This run uses the IHP SG13G2 PDK with a modified .lib file. The gates' delay, capacitance and power values were changed, so the results differ from those of the original IHP SG13G2. The other PDK files (.lef, .gds, wire RC) are unchanged.

### src/rtl/fp_mul_pkg.sv
// Shared types and helpers for the pipelined IEEE-754 multiplier.
// Operand classes, flag bit positions, bias and canonical qNaN.
package fp_mul_pkg;

  typedef enum logic [2:0] {
    ZERO,
    NORM,
    INF,
    QNAN,
    SNAN
  } fp_class_e;

  // Positions within the 4-bit flag word {invalid, overflow, underflow, inexact}
  localparam int FLAG_NV = 3;
  localparam int FLAG_OF = 2;
  localparam int FLAG_UF = 1;
  localparam int FLAG_NX = 0;

  function automatic int fp_bias(input int exp_w);
    return (1 << (exp_w - 1)) - 1;
  endfunction

  // {0, all-ones exponent, 1 followed by zeros}, right-aligned in 64 bits
  function automatic logic [63:0] fp_qnan(input int exp_w, input int man_w);
    logic [63:0] r;
    r = ((64'd1 << exp_w) - 64'd1) << man_w;
    r = r | (64'd1 << (man_w - 1));
    return r;
  endfunction

endpackage

### src/rtl/fp_unpack.sv
// Splits one operand into sign, exponent, significand (hidden bit) and class.
// Ports: op_i operand; sign_o, exp_o, sig_o, cls_o. Subnormals read as zero.
module fp_unpack import fp_mul_pkg::*; #(
  parameter int EXP_W = 8,
  parameter int MAN_W = 23
) (
  input  logic [EXP_W+MAN_W:0] op_i,
  output logic                 sign_o,
  output logic [EXP_W-1:0]     exp_o,
  output logic [MAN_W:0]       sig_o,
  output fp_class_e            cls_o
);

  logic [EXP_W-1:0] e;
  logic [MAN_W-1:0] f;

  assign sign_o = op_i[EXP_W+MAN_W];
  assign e      = op_i[EXP_W+MAN_W-1:MAN_W];
  assign f      = op_i[MAN_W-1:0];

  always_comb begin
    cls_o = NORM;
    exp_o = e;
    sig_o = {1'b1, f};
    if (e == '0) begin
      // flush-to-zero covers true zero and subnormal alike
      cls_o = ZERO;
      exp_o = '0;
      sig_o = '0;
    end else if (&e) begin
      if (f == '0)
        cls_o = INF;
      else if (f[MAN_W-1])
        cls_o = QNAN;
      else
        cls_o = SNAN;
    end
  end

endmodule

### src/rtl/fp_mul_pipe.sv
// 3-stage IEEE-754 multiplier, FTZ, valid/ready with global advance enable.
// Ports: clk, rst, in_valid/in_ready/in_a/in_b, out_valid/out_ready/out_result/out_flags.
// FP_MUL_RNE_EN: defined -> round-nearest-even; undefined -> truncate, saturate.
module fp_mul_pipe import fp_mul_pkg::*; #(
  parameter int EXP_W = 8,
  parameter int MAN_W = 23
) (
  input  logic                 clk,
  input  logic                 rst,
  input  logic                 in_valid,
  output logic                 in_ready,
  input  logic [EXP_W+MAN_W:0] in_a,
  input  logic [EXP_W+MAN_W:0] in_b,
  output logic                 out_valid,
  input  logic                 out_ready,
  output logic [EXP_W+MAN_W:0] out_result,
  output logic [3:0]           out_flags
);

  localparam int W  = 1 + EXP_W + MAN_W;
  localparam int PW = 2 * (MAN_W + 1);
  localparam int EW = EXP_W + 2;

  localparam logic [EW-1:0] BIAS_C = EW'(fp_bias(EXP_W));
  localparam logic [W-1:0]  QNAN_C = W'(fp_qnan(EXP_W, MAN_W));
  localparam logic signed [EW-1:0] EMAX_C  = EW'((1 << EXP_W) - 1);
  localparam logic signed [EW-1:0] EZERO_C = '0;

  logic adv;

  // ---------------- S1: unpack, classify, exponent sum
  logic             ua_s, ub_s;
  logic [EXP_W-1:0] ua_e, ub_e;
  logic [MAN_W:0]   ua_m, ub_m;
  fp_class_e        ca, cb;

  fp_unpack #(.EXP_W(EXP_W), .MAN_W(MAN_W)) u_unp_a (
    .op_i  (in_a),
    .sign_o(ua_s),
    .exp_o (ua_e),
    .sig_o (ua_m),
    .cls_o (ca)
  );

  fp_unpack #(.EXP_W(EXP_W), .MAN_W(MAN_W)) u_unp_b (
    .op_i  (in_b),
    .sign_o(ub_s),
    .exp_o (ub_e),
    .sig_o (ub_m),
    .cls_o (cb)
  );

  logic                 s1_sign_d, s1_spec_d;
  logic [W-1:0]         s1_res_d;
  logic [3:0]           s1_flg_d;
  logic signed [EW-1:0] s1_exp_d;

  logic                 v1_q, s1_sign_q, s1_spec_q;
  logic [W-1:0]         s1_res_q;
  logic [3:0]           s1_flg_q;
  logic signed [EW-1:0] s1_exp_q;
  logic [MAN_W:0]       s1_sa_q, s1_sb_q;

  logic a_nan, b_nan, a_snan, b_snan;

  assign a_nan  = (ca == QNAN) || (ca == SNAN);
  assign b_nan  = (cb == QNAN) || (cb == SNAN);
  assign a_snan = (ca == SNAN);
  assign b_snan = (cb == SNAN);

  // Special results resolve here and ride the pipe beside the datapath
  always_comb begin
    s1_sign_d = ua_s ^ ub_s;
    s1_spec_d = 1'b1;
    s1_res_d  = QNAN_C;
    s1_flg_d  = '0;
    if (a_nan || b_nan) begin
      s1_flg_d[FLAG_NV] = a_snan || b_snan;
    end else if ((ca == INF && cb == ZERO) ||
                 (ca == ZERO && cb == INF)) begin
      s1_flg_d[FLAG_NV] = 1'b1;
    end else if (ca == INF || cb == INF) begin
      s1_res_d = {s1_sign_d, {EXP_W{1'b1}}, {MAN_W{1'b0}}};
    end else if (ca == ZERO || cb == ZERO) begin
      s1_res_d = {s1_sign_d, {(W-1){1'b0}}};
    end else begin
      s1_spec_d = 1'b0;
    end
    s1_exp_d = EW'(ua_e) + EW'(ub_e) - BIAS_C;
  end

  // ---------------- S2: significand product
  logic [PW-1:0] s2_prod_d;

  logic                 v2_q, s2_sign_q, s2_spec_q;
  logic [W-1:0]         s2_res_q;
  logic [3:0]           s2_flg_q;
  logic signed [EW-1:0] s2_exp_q;
  logic [PW-1:0]        s2_prod_q;

  assign s2_prod_d = PW'(s1_sa_q) * PW'(s1_sb_q);

  // ---------------- S3: normalise, round, pack, flags
  logic [PW-1:0]        norm;
  logic                 unused_hid;
  logic signed [EW-1:0] e_n, e_r;
  logic [MAN_W-1:0]     frac, fr;
  logic                 g, rb, st, nx;
  logic [W-1:0]         res_d;
  logic [3:0]           flg_d;

`ifdef FP_MUL_RNE_EN
  logic           up;
  logic [MAN_W:0] rnd;
`endif

  assign unused_hid = norm[PW-1];

  always_comb begin
    // product lies in [1,4): align so the hidden bit sits at the top
    norm = s2_prod_q[PW-1] ? s2_prod_q : (s2_prod_q << 1);
    e_n  = s2_exp_q + EW'(s2_prod_q[PW-1]);
    frac = norm[PW-2:MAN_W+1];
    g    = norm[MAN_W];
    rb   = norm[MAN_W-1];
    st   = |norm[MAN_W-2:0];
    nx   = g | rb | st;
`ifdef FP_MUL_RNE_EN
    up  = g & (rb | st | frac[0]);
    rnd = {1'b0, frac} + {{MAN_W{1'b0}}, up};
    // carry-out leaves rnd[MAN_W-1:0] all zero, i.e. fraction 0
    fr  = rnd[MAN_W-1:0];
    e_r = e_n + EW'(rnd[MAN_W]);
`else
    fr  = frac;
    e_r = e_n;
`endif
    res_d = {s2_sign_q, e_r[EXP_W-1:0], fr};
    flg_d = '0;
    flg_d[FLAG_NX] = nx;
    if (s2_spec_q) begin
      res_d = s2_res_q;
      flg_d = s2_flg_q;
    end else if (e_r >= EMAX_C) begin
`ifdef FP_MUL_RNE_EN
      res_d = {s2_sign_q, {EXP_W{1'b1}}, {MAN_W{1'b0}}};
`else
      res_d = {s2_sign_q, {(EXP_W-1){1'b1}}, 1'b0, {MAN_W{1'b1}}};
`endif
      flg_d = '0;
      flg_d[FLAG_OF] = 1'b1;
      flg_d[FLAG_NX] = 1'b1;
    end else if (e_r <= EZERO_C) begin
      res_d = {s2_sign_q, {(W-1){1'b0}}};
      flg_d = '0;
      flg_d[FLAG_UF] = 1'b1;
      flg_d[FLAG_NX] = 1'b1;
    end
  end

  // ---------------- handshake and registers
  logic         ov_q;
  logic [W-1:0] res_q;
  logic [3:0]   flg_q;

  assign adv        = !ov_q || out_ready;
  assign in_ready   = adv;
  assign out_valid  = ov_q;
  assign out_result = res_q;
  assign out_flags  = flg_q;

  always_ff @(posedge clk or posedge rst) begin
    if (rst) begin
      v1_q      <= 1'b0;
      s1_sign_q <= 1'b0;
      s1_spec_q <= 1'b0;
      s1_res_q  <= '0;
      s1_flg_q  <= '0;
      s1_exp_q  <= '0;
      s1_sa_q   <= '0;
      s1_sb_q   <= '0;
      v2_q      <= 1'b0;
      s2_sign_q <= 1'b0;
      s2_spec_q <= 1'b0;
      s2_res_q  <= '0;
      s2_flg_q  <= '0;
      s2_exp_q  <= '0;
      s2_prod_q <= '0;
      ov_q      <= 1'b0;
      res_q     <= '0;
      flg_q     <= '0;
    end else if (adv) begin
      v1_q      <= in_valid;
      s1_sign_q <= s1_sign_d;
      s1_spec_q <= s1_spec_d;
      s1_res_q  <= s1_res_d;
      s1_flg_q  <= s1_flg_d;
      s1_exp_q  <= s1_exp_d;
      s1_sa_q   <= ua_m;
      s1_sb_q   <= ub_m;
      v2_q      <= v1_q;
      s2_sign_q <= s1_sign_q;
      s2_spec_q <= s1_spec_q;
      s2_res_q  <= s1_res_q;
      s2_flg_q  <= s1_flg_q;
      s2_exp_q  <= s1_exp_q;
      s2_prod_q <= s2_prod_d;
      ov_q      <= v2_q;
      res_q     <= res_d;
      flg_q     <= flg_d;
    end
  end

endmodule

### config.mk
export PLATFORM = ihp-sg13g2
export DESIGN_NAME = fp_mul_pipe
export DESIGN_NICKNAME = d
export VERILOG_FILES = /design/src/rtl/fp_mul_pkg.sv /design/src/rtl/fp_unpack.sv /design/src/rtl/fp_mul_pipe.sv
export SDC_FILE = /design/constraint.sdc
export NUM_CORES = 2
export LEC_CHECK = 0
export BUFFER_PORTS_ARGS = -buffer_cell sg13g2_buf_2
export CAP_MARGIN = 20
export CORE_ASPECT_RATIO = 1.25
export CORE_UTILIZATION = 50
export CTS_CLUSTER_SIZE = 4
export DETAILED_ROUTE_END_ITERATION = 8
export GPL_TIMING_DRIVEN = 0
export LIB_FILES = /design/modified/sg13g2_stdcell_typ_1p20V_25C.lib
export PLACE_DENSITY = 0.68
export SLEW_MARGIN = 10
export SYNTH_ARGS = -nofsm -noshare
export SYNTH_HDL_FRONTEND = slang
export SYNTH_SLANG_ARGS = --single-unit
### constraint.sdc
create_clock -name clk -period 7.9 [get_ports clk]
set_input_delay 1.58 -clock clk [delete_from_list [all_inputs] [get_ports clk]]
set_output_delay 1.58 -clock clk [all_outputs]
set_load 0.1 [all_outputs]
### ihp-sg13g2_excerpts/config.mk
# Some lines of ihp-sg13g2/config.mk
# A value set with ?= is a default, which the design's own settings replace.
export DONT_USE_CELLS += \
sg13g2_lgcp_1 \
sg13g2_sighold \
sg13g2_slgcp_1 \
sg13g2_dfrbp_2
export MIN_ROUTING_LAYER    ?= Metal2
export MAX_ROUTING_LAYER    ?= Metal5
### ihp-sg13g2_excerpts/tech.lef
# Some lines of ihp-sg13g2/lef/sg13g2_tech.lef
LAYER Metal1
  TYPE ROUTING ;
  DIRECTION HORIZONTAL ;
  PITCH 0.42 ;
  WIDTH 0.16 ;
END Metal1
LAYER Metal2
  TYPE ROUTING ;
  DIRECTION VERTICAL ;
  PITCH 0.48 ;
  WIDTH 0.20 ;
END Metal2
LAYER Metal3
  TYPE ROUTING ;
  DIRECTION HORIZONTAL ;
  PITCH 0.42 ;
  WIDTH 0.20 ;
END Metal3
LAYER Metal4
  TYPE ROUTING ;
  DIRECTION VERTICAL ;
  PITCH 0.48 ;
  WIDTH 0.20 ;
END Metal4
LAYER Metal5
  TYPE ROUTING ;
  DIRECTION HORIZONTAL ;
  PITCH 0.42 ;
  WIDTH 0.20 ;
END Metal5
# Some lines of ihp-sg13g2/lef/sg13g2_stdcell.lef
SITE CoreSite
  CLASS CORE ;
  SIZE 0.48 BY 3.78 ;
END CoreSite
### ihp-sg13g2_excerpts/setRC.tcl
# Some lines of ihp-sg13g2/setRC.tcl
# Resistance in kohm and capacitance in pF, per um of wire. Final timing uses extracted values instead.
set_layer_rc -layer Metal2 -resistance 2.53519E-03 -capacitance 1.69121E-04
set_layer_rc -layer Metal3 -resistance 1.54329E-03 -capacitance 1.82832E-04
set_layer_rc -layer Metal4 -resistance 6.31424E-04 -capacitance 1.66454E-04
set_layer_rc -layer Metal5 -resistance 6.84051E-04 -capacitance 8.57431E-05
set_wire_rc -signal -resistance 2.07259E-03 -capacitance 1.73072E-04
set_wire_rc -clock -resistance 2.48603E-03 -capacitance 1.44812E-04
### ihp-sg13g2_excerpts/modified/cells.lib
/* modified .lib: these are not the original PDK's values */
/* An excerpt, not the whole library; the values are the modified ones that the flow read. Cells:
   for some kinds of gate, the type with the most instances after synthesis. Some cells of the worst
   setup path after layout are included. Some of that path's arcs have their delay table, with only
   the index points near the path's slews and loads. Where several tables fit an arc's edges, the
   slowest sets its delay; tables that set no delay on this path are left out. Further tables are
   examples, with their first few index points only. Everything else is left out. */
/* /design/modified/sg13g2_stdcell_typ_1p20V_25C.lib (modified) */
library (sg13g2_stdcell_typ_1p20V_25C) {
  delay_model : table_lookup;
  capacitive_load_unit (1,pf);
  leakage_power_unit : "1pW";
  time_unit : "1ns";
  voltage_unit : "1V";
  input_threshold_pct_fall : 50;
  input_threshold_pct_rise : 50;
  nom_voltage : 1.2;
  output_threshold_pct_fall : 50;
  output_threshold_pct_rise : 50;
  slew_lower_threshold_pct_fall : 20;
  slew_lower_threshold_pct_rise : 20;
  slew_upper_threshold_pct_fall : 80;
  slew_upper_threshold_pct_rise : 80;
  power_lut_template (POWER_7x7ds1) {
    variable_1 : input_transition_time;
    variable_2 : total_output_net_capacitance;
  }
  lu_table_template (TIMING_DELAY_7x7ds1) {
    variable_1 : input_net_transition;
    variable_2 : total_output_net_capacitance;
  }
  power_lut_template (passive_POWER_7x1ds1) {
    variable_1 : input_transition_time;
  }
  cell (sg13g2_a21oi_1) {
    area : 9.072;
    cell_leakage_power : 113.332;
    pin (Y) {
      direction : "output";
      function : "!((A1*A2)+B1)";
      timing () {
        related_pin : "A1";
        timing_sense : negative_unate;
        timing_type : combinational;
        cell_rise (TIMING_DELAY_7x7ds1) {
          index_1 ("0.0186, 0.0966");
          index_2 ("0.001, 0.0234, 0.039");
          values ( \
            "0.0853766, 0.325239, 0.4891", \
            "0.132219, 0.384315, 0.548947" \
          );
        }
      }
    }
    pin (A1) {
      direction : "input";
      capacitance : 0.00280295;
    }
    pin (A2) {
      direction : "input";
      capacitance : 0.00283603;
    }
    pin (B1) {
      direction : "input";
      capacitance : 0.00267681;
    }
  }
  cell (sg13g2_and2_1) {
    area : 9.072;
    cell_leakage_power : 116.969;
    pin (X) {
      direction : "output";
      function : "(A*B)";
      timing () {
        related_pin : "A";
        timing_sense : positive_unate;
        timing_type : combinational;
        cell_rise (TIMING_DELAY_7x7ds1) {
          index_1 ("0.0186, 0.0966, 0.174");
          index_2 ("0.001, 0.0234, 0.039");
          values ( \
            "0.123976, 0.252603, 0.334328", \
            "0.184171, 0.314618, 0.396201", \
            "0.223673, 0.355665, 0.43767" \
          );
        }
      }
    }
    pin (A) {
      direction : "input";
      capacitance : 0.00200862;
    }
    pin (B) {
      direction : "input";
      capacitance : 0.00200353;
    }
  }
  cell (sg13g2_buf_1) {
    area : 7.2576;
    cell_leakage_power : 75.0156;
    pin (X) {
      direction : "output";
      function : "A";
    }
    pin (A) {
      direction : "input";
      capacitance : 0.00208232;
    }
  }
  cell (sg13g2_buf_2) {
    area : 9.072;
    pin (X) {
      direction : "output";
      function : "A";
      timing () {
        related_pin : "A";
        timing_sense : positive_unate;
        timing_type : combinational;
        cell_rise (TIMING_DELAY_7x7ds1) {
          index_1 ("0.0186, 0.0966");
          index_2 ("0.0468, 0.078");
          values ( \
            "0.169111, 0.227756", \
            "0.220729, 0.27931" \
          );
        }
      }
    }
    pin (A) {
      direction : "input";
      capacitance : 0.00240972;
    }
  }
  cell (sg13g2_dfrbpq_1) {
    area : 48.9888;
    cell_leakage_power : 265.468;
    pin (Q) {
      direction : "output";
      function : "IQ";
      timing () {
        related_pin : "CLK";
        timing_sense : non_unate;
        timing_type : rising_edge;
        cell_rise (TIMING_DELAY_7x7ds1) {
          index_1 ("0.0186, 0.0966");
          index_2 ("0.001, 0.0234, 0.039");
          values ( \
            "0.209458, 0.296885, 0.354928", \
            "0.259803, 0.348001, 0.4062" \
          );
        }
      }
    }
    pin (CLK) {
      direction : "input";
      capacitance : 0.0025758;
      internal_power () {
        rise_power (passive_POWER_7x1ds1) {
          index_1 ("0.0186, 0.0966, 0.174");
          values ( \
            "0.0123724, 0.0119398, 0.0119693" \
          );
        }
      }
    }
    pin (D) {
      direction : "input";
      capacitance : 0.00132025;
    }
    pin (RESET_B) {
      direction : "input";
      capacitance : 0.00473059;
    }
    ff (IQ,IQN) {
      clear : "RESET_B'";
      clocked_on : "CLK";
      next_state : "D";
    }
  }
  cell (sg13g2_inv_1) {
    area : 5.4432;
    cell_leakage_power : 35.2818;
    pin (Y) {
      direction : "output";
      function : "!(A)";
      timing () {
        related_pin : "A";
        timing_sense : negative_unate;
        timing_type : combinational;
        cell_rise (TIMING_DELAY_7x7ds1) {
          index_1 ("0.0186, 0.0966, 0.174");
          index_2 ("0.001, 0.0234, 0.039");
          values ( \
            "0.0240607, 0.0993294, 0.14992", \
            "0.0466051, 0.149033, 0.20164", \
            "0.0578674, 0.188405, 0.247147" \
          );
        }
      }
    }
    pin (A) {
      direction : "input";
      capacitance : 0.00240866;
    }
  }
  cell (sg13g2_mux2_1) {
    area : 18.144;
    cell_leakage_power : 266.046;
    pin (X) {
      direction : "output";
      function : "(!S*A0)+(S*A1)";
      timing () {
        related_pin : "A0";
        timing_sense : positive_unate;
        timing_type : combinational;
        cell_rise (TIMING_DELAY_7x7ds1) {
          index_1 ("0.0186, 0.0966");
          index_2 ("0.001, 0.0234, 0.039");
          values ( \
            "0.101091, 0.191455, 0.248255", \
            "0.146533, 0.237323, 0.294246" \
          );
        }
      }
    }
    pin (A0) {
      direction : "input";
      capacitance : 0.00194638;
    }
    pin (A1) {
      direction : "input";
      capacitance : 0.00201923;
    }
    pin (S) {
      direction : "input";
      capacitance : 0.00353522;
    }
  }
  cell (sg13g2_nand2_1) {
    area : 7.2576;
    cell_leakage_power : 51.9972;
    pin (Y) {
      direction : "output";
      function : "!(A*B)";
      internal_power () {
        related_pin : "B";
        rise_power (POWER_7x7ds1) {
          index_1 ("0.0186, 0.0966, 0.174");
          index_2 ("0.001, 0.0234, 0.039");
          values ( \
            "0.00205242, 0.00220766, 0.00218169", \
            "0.00189191, 0.00206443, 0.00206989", \
            "0.00201432, 0.00199954, 0.00203859" \
          );
        }
      }
    }
    pin (A) {
      direction : "input";
      capacitance : 0.00219331;
    }
    pin (B) {
      direction : "input";
      capacitance : 0.00226337;
    }
  }
  cell (sg13g2_nand4_1) {
    area : 10.8864;
    pin (Y) {
      direction : "output";
      function : "!(A*B*C*D)";
      timing () {
        related_pin : "B";
        timing_sense : negative_unate;
        timing_type : combinational;
        cell_fall (TIMING_DELAY_7x7ds1) {
          index_1 ("0.0966, 0.174");
          index_2 ("0.001, 0.0234");
          values ( \
            "0.183528, 0.531515", \
            "0.218363, 0.588915" \
          );
        }
      }
    }
    pin (A) {
      direction : "input";
      capacitance : 0.00218198;
    }
    pin (B) {
      direction : "input";
      capacitance : 0.00228786;
    }
    pin (C) {
      direction : "input";
      capacitance : 0.00230209;
    }
    pin (D) {
      direction : "input";
      capacitance : 0.0022795;
    }
  }
  cell (sg13g2_nor2_1) {
    area : 7.2576;
    cell_leakage_power : 53.9003;
    pin (Y) {
      direction : "output";
      function : "!(A+B)";
      timing () {
        related_pin : "A";
        timing_sense : negative_unate;
        timing_type : combinational;
        cell_rise (TIMING_DELAY_7x7ds1) {
          index_1 ("0.0186, 0.0966, 0.174");
          index_2 ("0.001, 0.0234");
          values ( \
            "0.0801205, 0.330271", \
            "0.125316, 0.389716", \
            "0.149874, 0.441584" \
          );
        }
      }
    }
    pin (A) {
      direction : "input";
      capacitance : 0.00297987;
    }
    pin (B) {
      direction : "input";
      capacitance : 0.00286068;
    }
  }
  cell (sg13g2_o21ai_1) {
    area : 9.072;
    cell_leakage_power : 83.5824;
    pin (Y) {
      direction : "output";
      function : "!((A1+A2)*B1)";
      timing () {
        related_pin : "B1";
        timing_sense : negative_unate;
        timing_type : combinational;
        when : "(!A1 * A2)";
        cell_rise (TIMING_DELAY_7x7ds1) {
          index_1 ("0.0966, 0.174, 0.3294, 0.6408");
          index_2 ("0.001, 0.0234, 0.039");
          values ( \
            "0.0909854, 0.268006, 0.365239", \
            "0.113772, 0.333879, 0.439077", \
            "0.146068, 0.439668, 0.567716", \
            "0.188874, 0.597437, 0.767425" \
          );
        }
      }
    }
    pin (A1) {
      direction : "input";
      capacitance : 0.00300068;
    }
    pin (A2) {
      direction : "input";
      capacitance : 0.00297313;
    }
    pin (B1) {
      direction : "input";
      capacitance : 0.00285657;
    }
  }
  cell (sg13g2_or2_1) {
    area : 9.072;
    cell_leakage_power : 113.746;
    pin (X) {
      direction : "output";
      function : "(A+B)";
      timing () {
        related_pin : "A";
        timing_sense : positive_unate;
        timing_type : combinational;
        cell_rise (TIMING_DELAY_7x7ds1) {
          index_1 ("0.0186, 0.0966");
          index_2 ("0.001, 0.0234, 0.039");
          values ( \
            "0.0935687, 0.203086, 0.275185", \
            "0.15526, 0.265646, 0.337833" \
          );
        }
      }
    }
    pin (A) {
      direction : "input";
      capacitance : 0.00195031;
    }
    pin (B) {
      direction : "input";
      capacitance : 0.00181472;
    }
  }
  cell (sg13g2_xnor2_1) {
    area : 14.5152;
    cell_leakage_power : 105.174;
    pin (Y) {
      direction : "output";
      function : "!(A^B)";
      timing () {
        related_pin : "B";
        timing_sense : positive_unate;
        timing_type : combinational;
        when : "A";
        cell_rise (TIMING_DELAY_7x7ds1) {
          index_1 ("0.0186, 0.0966, 0.174");
          index_2 ("0.001, 0.0234, 0.039");
          values ( \
            "0.0837284, 0.165922, 0.218576", \
            "0.123407, 0.207454, 0.260598", \
            "0.149665, 0.234812, 0.28821" \
          );
        }
      }
      internal_power () {
        related_pin : "B";
        rise_power (POWER_7x7ds1) {
          index_1 ("0.0186, 0.0966");
          index_2 ("0.001, 0.0234");
          values ( \
            "0.0120911, 0.0120408", \
            "0.0115786, 0.0118182" \
          );
        }
      }
    }
    pin (A) {
      direction : "input";
      capacitance : 0.00455365;
    }
    pin (B) {
      direction : "input";
      capacitance : 0.00412153;
    }
  }
  cell (sg13g2_xor2_1) {
    area : 14.5152;
    pin (X) {
      direction : "output";
      function : "(A^B)";
      timing () {
        related_pin : "B";
        timing_sense : positive_unate;
        timing_type : combinational;
        when : "!A";
        cell_rise (TIMING_DELAY_7x7ds1) {
          index_1 ("0.0186, 0.0966, 0.174, 0.3294, 0.6408, 1.263");
          index_2 ("0.001, 0.0234, 0.039");
          values ( \
            "0.0920763, 0.250117, 0.359427", \
            "0.130596, 0.291308, 0.401545", \
            "0.156786, 0.317591, 0.427814", \
            "0.195452, 0.356652, 0.467138", \
            "0.249852, 0.414239, 0.525163", \
            "0.323158, 0.495788, 0.607014" \
          );
        }
      }
    }
    pin (A) {
      direction : "input";
      capacitance : 0.00465367;
    }
    pin (B) {
      direction : "input";
      capacitance : 0.00415984;
    }
  }
}
(results with the modified .lib)
Cells and area after synthesis, for the excerpt's cell types
{"lib_cell": "nand2_1", "count": 1012, "area_um2": 7344.7}
{"lib_cell": "xnor2_1", "count": 822, "area_um2": 11931.5}
{"lib_cell": "o21ai_1", "count": 520, "area_um2": 4717.4}
{"lib_cell": "buf_1", "count": 464, "area_um2": 3367.5}
{"lib_cell": "nor2_1", "count": 372, "area_um2": 2699.8}
{"lib_cell": "a21oi_1", "count": 327, "area_um2": 2966.5}
{"lib_cell": "xor2_1", "count": 231, "area_um2": 3353.0}
{"lib_cell": "and2_1", "count": 173, "area_um2": 1569.5}
{"lib_cell": "dfrbpq_1", "count": 167, "area_um2": 8181.1}
{"lib_cell": "nand4_1", "count": 145, "area_um2": 1578.5}
{"lib_cell": "or2_1", "count": 143, "area_um2": 1297.3}
{"lib_cell": "inv_1", "count": 115, "area_um2": 626.0}
{"lib_cell": "mux2_1", "count": 86, "area_um2": 1560.4}
{"lib_cell": "buf_2", "count": 84, "area_um2": 762.0}
{"lib_cell": "other types (25)", "count": 984, "area_um2": 12277.6}
{"lib_cell": "all cells", "count": 5645, "area_um2": 64232.9}

Cell delays on the worst setup path of the routed design
With extracted wires. A load is pins plus wire; the timer also models wire resistance, so a delay can differ from the table's value at that load.
{"block": "layout_launch", "path_kind": "register -> register", "launch_clk_at_ns": 0.4002}
{"lib_cell": "dfrbpq_1", "arc": "CLK to Q", "edge_in_out": "rise to rise", "input_wire_delay_ns": 0.0000, "input_slew_ns": 0.0270, "fanout": 1, "output_load_pF": 0.0091, "arc_delay_ns": 0.2465}
{"lib_cell": "buf_8", "arc": "A to X", "edge_in_out": "rise to rise", "input_wire_delay_ns": 0.0001, "input_slew_ns": 0.0626, "fanout": 8, "output_load_pF": 0.0561, "arc_delay_ns": 0.1318}
{"lib_cell": "buf_8", "arc": "A to X", "edge_in_out": "rise to rise", "input_wire_delay_ns": 0.0014, "input_slew_ns": 0.0553, "fanout": 3, "output_load_pF": 0.0211, "arc_delay_ns": 0.1092}
{"lib_cell": "buf_2", "arc": "A to X", "edge_in_out": "rise to rise", "input_wire_delay_ns": 0.0006, "input_slew_ns": 0.0338, "fanout": 8, "output_load_pF": 0.0562, "arc_delay_ns": 0.1964}
{"lib_cell": "buf_8", "arc": "A to X", "edge_in_out": "rise to rise", "input_wire_delay_ns": 0.0005, "input_slew_ns": 0.1620, "fanout": 3, "output_load_pF": 0.0182, "arc_delay_ns": 0.1627}
{"lib_cell": "buf_2", "arc": "A to X", "edge_in_out": "rise to rise", "input_wire_delay_ns": 0.0003, "input_slew_ns": 0.0392, "fanout": 8, "output_load_pF": 0.0531, "arc_delay_ns": 0.1936}
{"lib_cell": "nand4_1", "arc": "B to Y", "edge_in_out": "rise to fall", "input_wire_delay_ns": 0.0020, "input_slew_ns": 0.1538, "fanout": 1, "output_load_pF": 0.0048, "arc_delay_ns": 0.2706}
{"lib_cell": "o21ai_1", "arc": "B1 to Y", "edge_in_out": "fall to rise", "input_wire_delay_ns": 0.0000, "input_slew_ns": 0.1973, "fanout": 3, "output_load_pF": 0.0161, "arc_delay_ns": 0.2742}
{"lib_cell": "xor2_1", "arc": "B to X", "edge_in_out": "rise to rise", "input_wire_delay_ns": 0.0003, "input_slew_ns": 0.3596, "fanout": 1, "output_load_pF": 0.0048, "arc_delay_ns": 0.2285}
{"lib_cell": "xnor2_1", "arc": "B to Y", "edge_in_out": "rise to rise", "input_wire_delay_ns": 0.0000, "input_slew_ns": 0.1170, "fanout": 1, "output_load_pF": 0.0071, "arc_delay_ns": 0.1532}
{"lib_cell": "buf_1", "arc": "A to X", "edge_in_out": "rise to rise", "input_wire_delay_ns": 0.0001, "input_slew_ns": 0.1279, "fanout": 7, "output_load_pF": 0.0294, "arc_delay_ns": 0.2339}
{"lib_cell": "xor2_1", "arc": "B to X", "edge_in_out": "rise to rise", "input_wire_delay_ns": 0.0005, "input_slew_ns": 0.1691, "fanout": 2, "output_load_pF": 0.0100, "arc_delay_ns": 0.2200}
{"lib_cell": "(+32 left out)"}
{"lib_cell": "buf_1", "arc": "A to X", "edge_in_out": "rise to rise", "input_wire_delay_ns": 0.0001, "input_slew_ns": 0.0392, "fanout": 1, "output_load_pF": 0.0051, "arc_delay_ns": 0.0945}
{"lib_cell": "buf_1", "arc": "A to X", "edge_in_out": "rise to rise", "input_wire_delay_ns": 0.0001, "input_slew_ns": 0.0412, "fanout": 1, "output_load_pF": 0.0048, "arc_delay_ns": 0.0944}
{"lib_cell": "buf_1", "arc": "A to X", "edge_in_out": "rise to rise", "input_wire_delay_ns": 0.0000, "input_slew_ns": 0.0397, "fanout": 1, "output_load_pF": 0.0032, "arc_delay_ns": 0.0872}
{"lib_cell": "buf_1", "arc": "A to X", "edge_in_out": "rise to rise", "input_wire_delay_ns": 0.0000, "input_slew_ns": 0.0317, "fanout": 1, "output_load_pF": 0.0037, "arc_delay_ns": 0.0845}
{"lib_cell": "buf_1", "arc": "A to X", "edge_in_out": "rise to rise", "input_wire_delay_ns": 0.0000, "input_slew_ns": 0.0337, "fanout": 1, "output_load_pF": 0.0038, "arc_delay_ns": 0.0862}
{"lib_cell": "buf_1", "arc": "A to X", "edge_in_out": "rise to rise", "input_wire_delay_ns": 0.0000, "input_slew_ns": 0.0344, "fanout": 1, "output_load_pF": 0.0035, "arc_delay_ns": 0.0855}
{"lib_cell": "buf_1", "arc": "A to X", "edge_in_out": "rise to rise", "input_wire_delay_ns": 0.0000, "input_slew_ns": 0.0331, "fanout": 1, "output_load_pF": 0.0042, "arc_delay_ns": 0.0874}
{"lib_cell": "buf_1", "arc": "A to X", "edge_in_out": "rise to rise", "input_wire_delay_ns": 0.0000, "input_slew_ns": 0.0364, "fanout": 1, "output_load_pF": 0.0041, "arc_delay_ns": 0.0889}
{"lib_cell": "buf_1", "arc": "A to X", "edge_in_out": "rise to rise", "input_wire_delay_ns": 0.0000, "input_slew_ns": 0.0360, "fanout": 1, "output_load_pF": 0.0033, "arc_delay_ns": 0.0858}
{"lib_cell": "buf_1", "arc": "A to X", "edge_in_out": "rise to rise", "input_wire_delay_ns": 0.0000, "input_slew_ns": 0.0324, "fanout": 1, "output_load_pF": 0.0050, "arc_delay_ns": 0.0903}
{"lib_cell": "xnor2_1", "arc": "B to Y", "edge_in_out": "rise to fall", "input_wire_delay_ns": 0.0000, "input_slew_ns": 0.0406, "fanout": 1, "output_load_pF": 0.0153, "arc_delay_ns": 0.1372}
{"lib_cell": "o21ai_1", "arc": "A2 to Y", "edge_in_out": "fall to rise", "input_wire_delay_ns": 0.0004, "input_slew_ns": 0.1364, "fanout": 1, "output_load_pF": 0.0064, "arc_delay_ns": 0.2540}
{"block": "layout_path_end", "t_arrival_ns": 10.6149, "required_ns": 8.0781, "setup_slack_ns": -2.5369}

(results with the modified .lib)
==> metrics.md <==
| Metric | Value |
|---|---|
| Critical path arrival | between 10 and 15 ns |
| Worst Path Max Fanout | 8 |
| Setup WS pre-CTS | -4.87 ns |
| Placement Rows | 105 |
| RSZ-0062 raised after global routing | true |
| Syn. warnings | 1 |
| Sequential fraction of the synthesis area | 12.7% |
| Port-buffer cells | ~90 |
| Routed vias | 41639 |
| Starting Density | 50.6% |
| I/O Pins | 106 |
| CTS clk-pin slew, worst paths | ~0.030 ns |
| Slowest CP cell | nor3_1 |
| GRT overflow | 0 |
| Slew HR | 57.3% |
| Clock Sinks | between 150 and 200 |
| Final Worst Setup Slack | -2.54 ns |
| Total GRT Usage | 14.9% |
| Mapped Cells | 5645 |
| Commonest non-fill, non-tap cell in the layout | nand2_1 |
| Setup violations, final | 20 |
| Synth Cell Area | between 60000 and 70000 um2 |
| Worst min path class | reg2reg |
| Diode count | 0 |
| Initial antenna violation count | 0 |
| Final Cycle Share | 132% |
| Metal4 WL post-DR | 24.5 mm |
| CTS tree | done |
| Tap Count | 0 |
| Die Y-Extent | roughly 440 um |
| Worst slew pin tran | 1.07 ns |
| Max-cap violation count | 0 |
| Status | complete, but fails checks |
| Drt drc | 0 |
| FMAX | 95.8 MHz |
| CP dominant cell by count | buf_1 |
| Most frequent cells in the layout | 952 x nand2_1, 851 x buf_1, 822 x xnor2_1 |
| Setup Skew | 0.0189 ns |
| Number of distinct library cells after synthesis | 39 |
| Crit path launch type | register |
| Global-route wire length before repair | 267 mm |
| Total CTS buffers | 49 |
| Main synth FF type | dfrbpq_1 |
| Worst EP required | 8.08 ns |
| Critical path capture point type | register |
| Number of global-route vias before repair | approximately 37000 |
| Clock latency on the worst-skew pair | 0.42 ns |
| Syn nets | 5713 |
| First-pass DRT Iterations | 5 |
| Final Slew Violations | 0 |
| Die Wd | 356 um |
| Max-fanout violation count | 1 |
| Core Area | 127000 um2 |
| Avg Cell Area, Syn | 11.4 um2 |
| Global placement routability congestion | 0.569 |
| #FFs+latches synth | 167 |
| Largest net degree at the start of global routing | 17 |
| Via density | 6.49 |
| Failing checks | max-fanout violations, negative setup slack |
| Final hold violations | 0 |
| Post-CTS Hold Fix Bufs | 0 |
| DP Wirelength | roughly 150 mm |
| H-tree depth | 5 |
| Minimum clock period | 10.44 ns |
| Critical path class | reg2reg |
| Fillers | 7368 |
| Max Buffers Root-to-Sink | 3 |
| Post-route ant nets | 0 |
| CTS root buf | buf_16 |
| FF+latch area | 8190 um2 |
| Drt total wl | between 150 and 200 mm |
| Initial DRC count | 3724 |
| P&R area growth vs syn | 15.5% |
| Metal3 wire length | 71.6 mm |
| Wl on Metal2 | 89.3 mm |
| Final net count | 6475 |
| Fraction of layout cells with a size suffix above 1 | 12.2% |
| CP max stage delay | 0.51 ns |
| DR WL/cell | 29.0 um |
| Multi-input gate area | 49400 um2 |
| Die Area | around 150000 um2 |
[critical path, delay by kind of cell, from the launching register on]
kind | cells | cell delay (ns)
xor+xnor | 7 | 1.41
buf+inv | 34 | 4.20
simple gates | 5 | 1.72
compound gates | 9 | 2.63
flops | 1 | 0.25
[synth_stat cells, types with 3 or more instances]
| master | n | area share [%] |
|---|---|---|
| or2_1 | 143 | 2.0 |
| and3_1 | 41 | 0.81 |
| and3_2 | 3 | 0.059 |
| xnor2_1 | 822 | 19 |
| buf_2 | 84 | 1.2 |
| buf_8 | 57 | 2.1 |
| nor3_1 | 76 | 1.1 |
| nor3_2 | 5 | 0.13 |
| buf_1 | 464 | 5.2 |
| buf_4 | 48 | 1.1 |
| nor4_1 | 43 | 0.73 |
| buf_16 | 11 | 0.78 |
| nor2b_1 | 52 | 0.73 |
| nand2b_1 | 80 | 1.1 |
| a21o_1 | 107 | 2.1 |
| a21oi_2 | 15 | 0.34 |
| or3_1 | 30 | 0.59 |
| inv_1 | 115 | 0.97 |
| nor2_1 | 372 | 4.2 |
| nand3_1 | 105 | 1.5 |
| nand2_1 | 1012 | 11 |
| dfrbpq_1 | 167 | 13 |
| nand2_2 | 18 | 0.31 |
| nor4_2 | 9 | 0.31 |
| and4_1 | 20 | 0.45 |
| o21ai_1 | 520 | 7.3 |
| a22oi_1 | 157 | 2.7 |
| a221oi_1 | 46 | 1.0 |
| and2_1 | 173 | 2.4 |
| nand3b_1 | 34 | 0.67 |
| nand4_1 | 145 | 2.5 |
| xor2_1 | 231 | 5.2 |
| a21oi_1 | 327 | 4.6 |
| mux2_1 | 86 | 2.4 |
| nor2_2 | 8 | 0.14 |
| or4_1 | 15 | 0.34 |
[path summary, 6_finish.rpt]
check,end,cells after the start,slack [ns],start
min in group asynchronous,s2_prod_q[16]$_DFFE_PP0P_,3,1.75,rst
max reg2reg,s2_prod_q[35]$_DFFE_PP0P_,55,-2.54,s1_sb_q[8]$_DFFE_PP0P_
min,s2_exp_q[1]$_DFFE_PP0P_,1,0.42,s1_exp_q[1]$_DFFE_PP0P_
min reg2reg,s2_exp_q[1]$_DFFE_PP0P_,1,0.42,s1_exp_q[1]$_DFFE_PP0P_
max in group asynchronous,s2_prod_q[31]$_DFFE_PP0P_,8,4.55,rst
max,s2_prod_q[35]$_DFFE_PP0P_,55,-2.54,s1_sb_q[8]$_DFFE_PP0P_
[cells by family (layout without fill, tap and decap cells)]
group | count (synthesis) | after routing | share of synthesized area, %
and+or+nand+nor | 2385 | 2385 | 31.5
AOI/OAI and AO/OA | 1173 | 1173 | 18.1
xor gates and xnor gates | 1053 | 1053 | 23.8
buffers and inverters | 781 | 1548 | 11.4
DFF | 167 | 167 | 12.7
muxes | 86 | 86 | 2.43
[sequential cells by signal, summed over array words and instances, names as in the netlist, 3 cells and up]
name,count
s2_prod_q,48
out_result,32
s1_sa_q,24
s1_sb_q,24
s1_exp_q,10
s2_exp_q,10
out_flags,4
s1_res_q,3
s2_res_q,3
[final cells by class]
class / instances / share of cell area [%]
inverter: 117 / 0.866
sequential: 167 / 11.0
buffer: 649 / 9.25
multi-input combinational: 4697 / 66.6
timing repair buffer: 726 / 9.21
clock inverter: 7 / 0.0513
clock buffer: 49 / 3.00
[repair_timing]
action	in CTS	in global routing
pin swaps	144	247
gates resized for setup	206	284
setup endpoints to repair	29	25
setup buffers	160	190
[metrics by stage]
stage	hold slack, ns	instances	util (%)	setup TNS, ns	area, um2
2_1_floorplan	0.394	5645	-	0	64200
3_3_place_gp	0.403	5734	51.2	-36.90	65000
3_5_place_dp	0.410	6021	52.8	-82.26	67100
4_1_cts	0.421	6234	56.2	-26.99	71400
5_1_grt	0.435	6412	58.4	-43.97	74200
6_report	0.417	6412	58.4	-29.98	74200
[per-layer routing]
| layer | GRT usage [%] | part of all wire (%) | vias to the layer above |
|---|---|---|---|
| Metal5 | 0.0397 | 0.17 | - |
| Metal3 | 20.8 | 39 | 2312 |
| Metal2 | 37.8 | 48 | 19041 |
| Metal4 | 2.99 | 13 | 42 |
| Metal1 | - | - | 20244 |
Power is left out: the tool's default activity adds up to more than one toggle a clock period on the data nets, which glitch-free logic cannot reach.
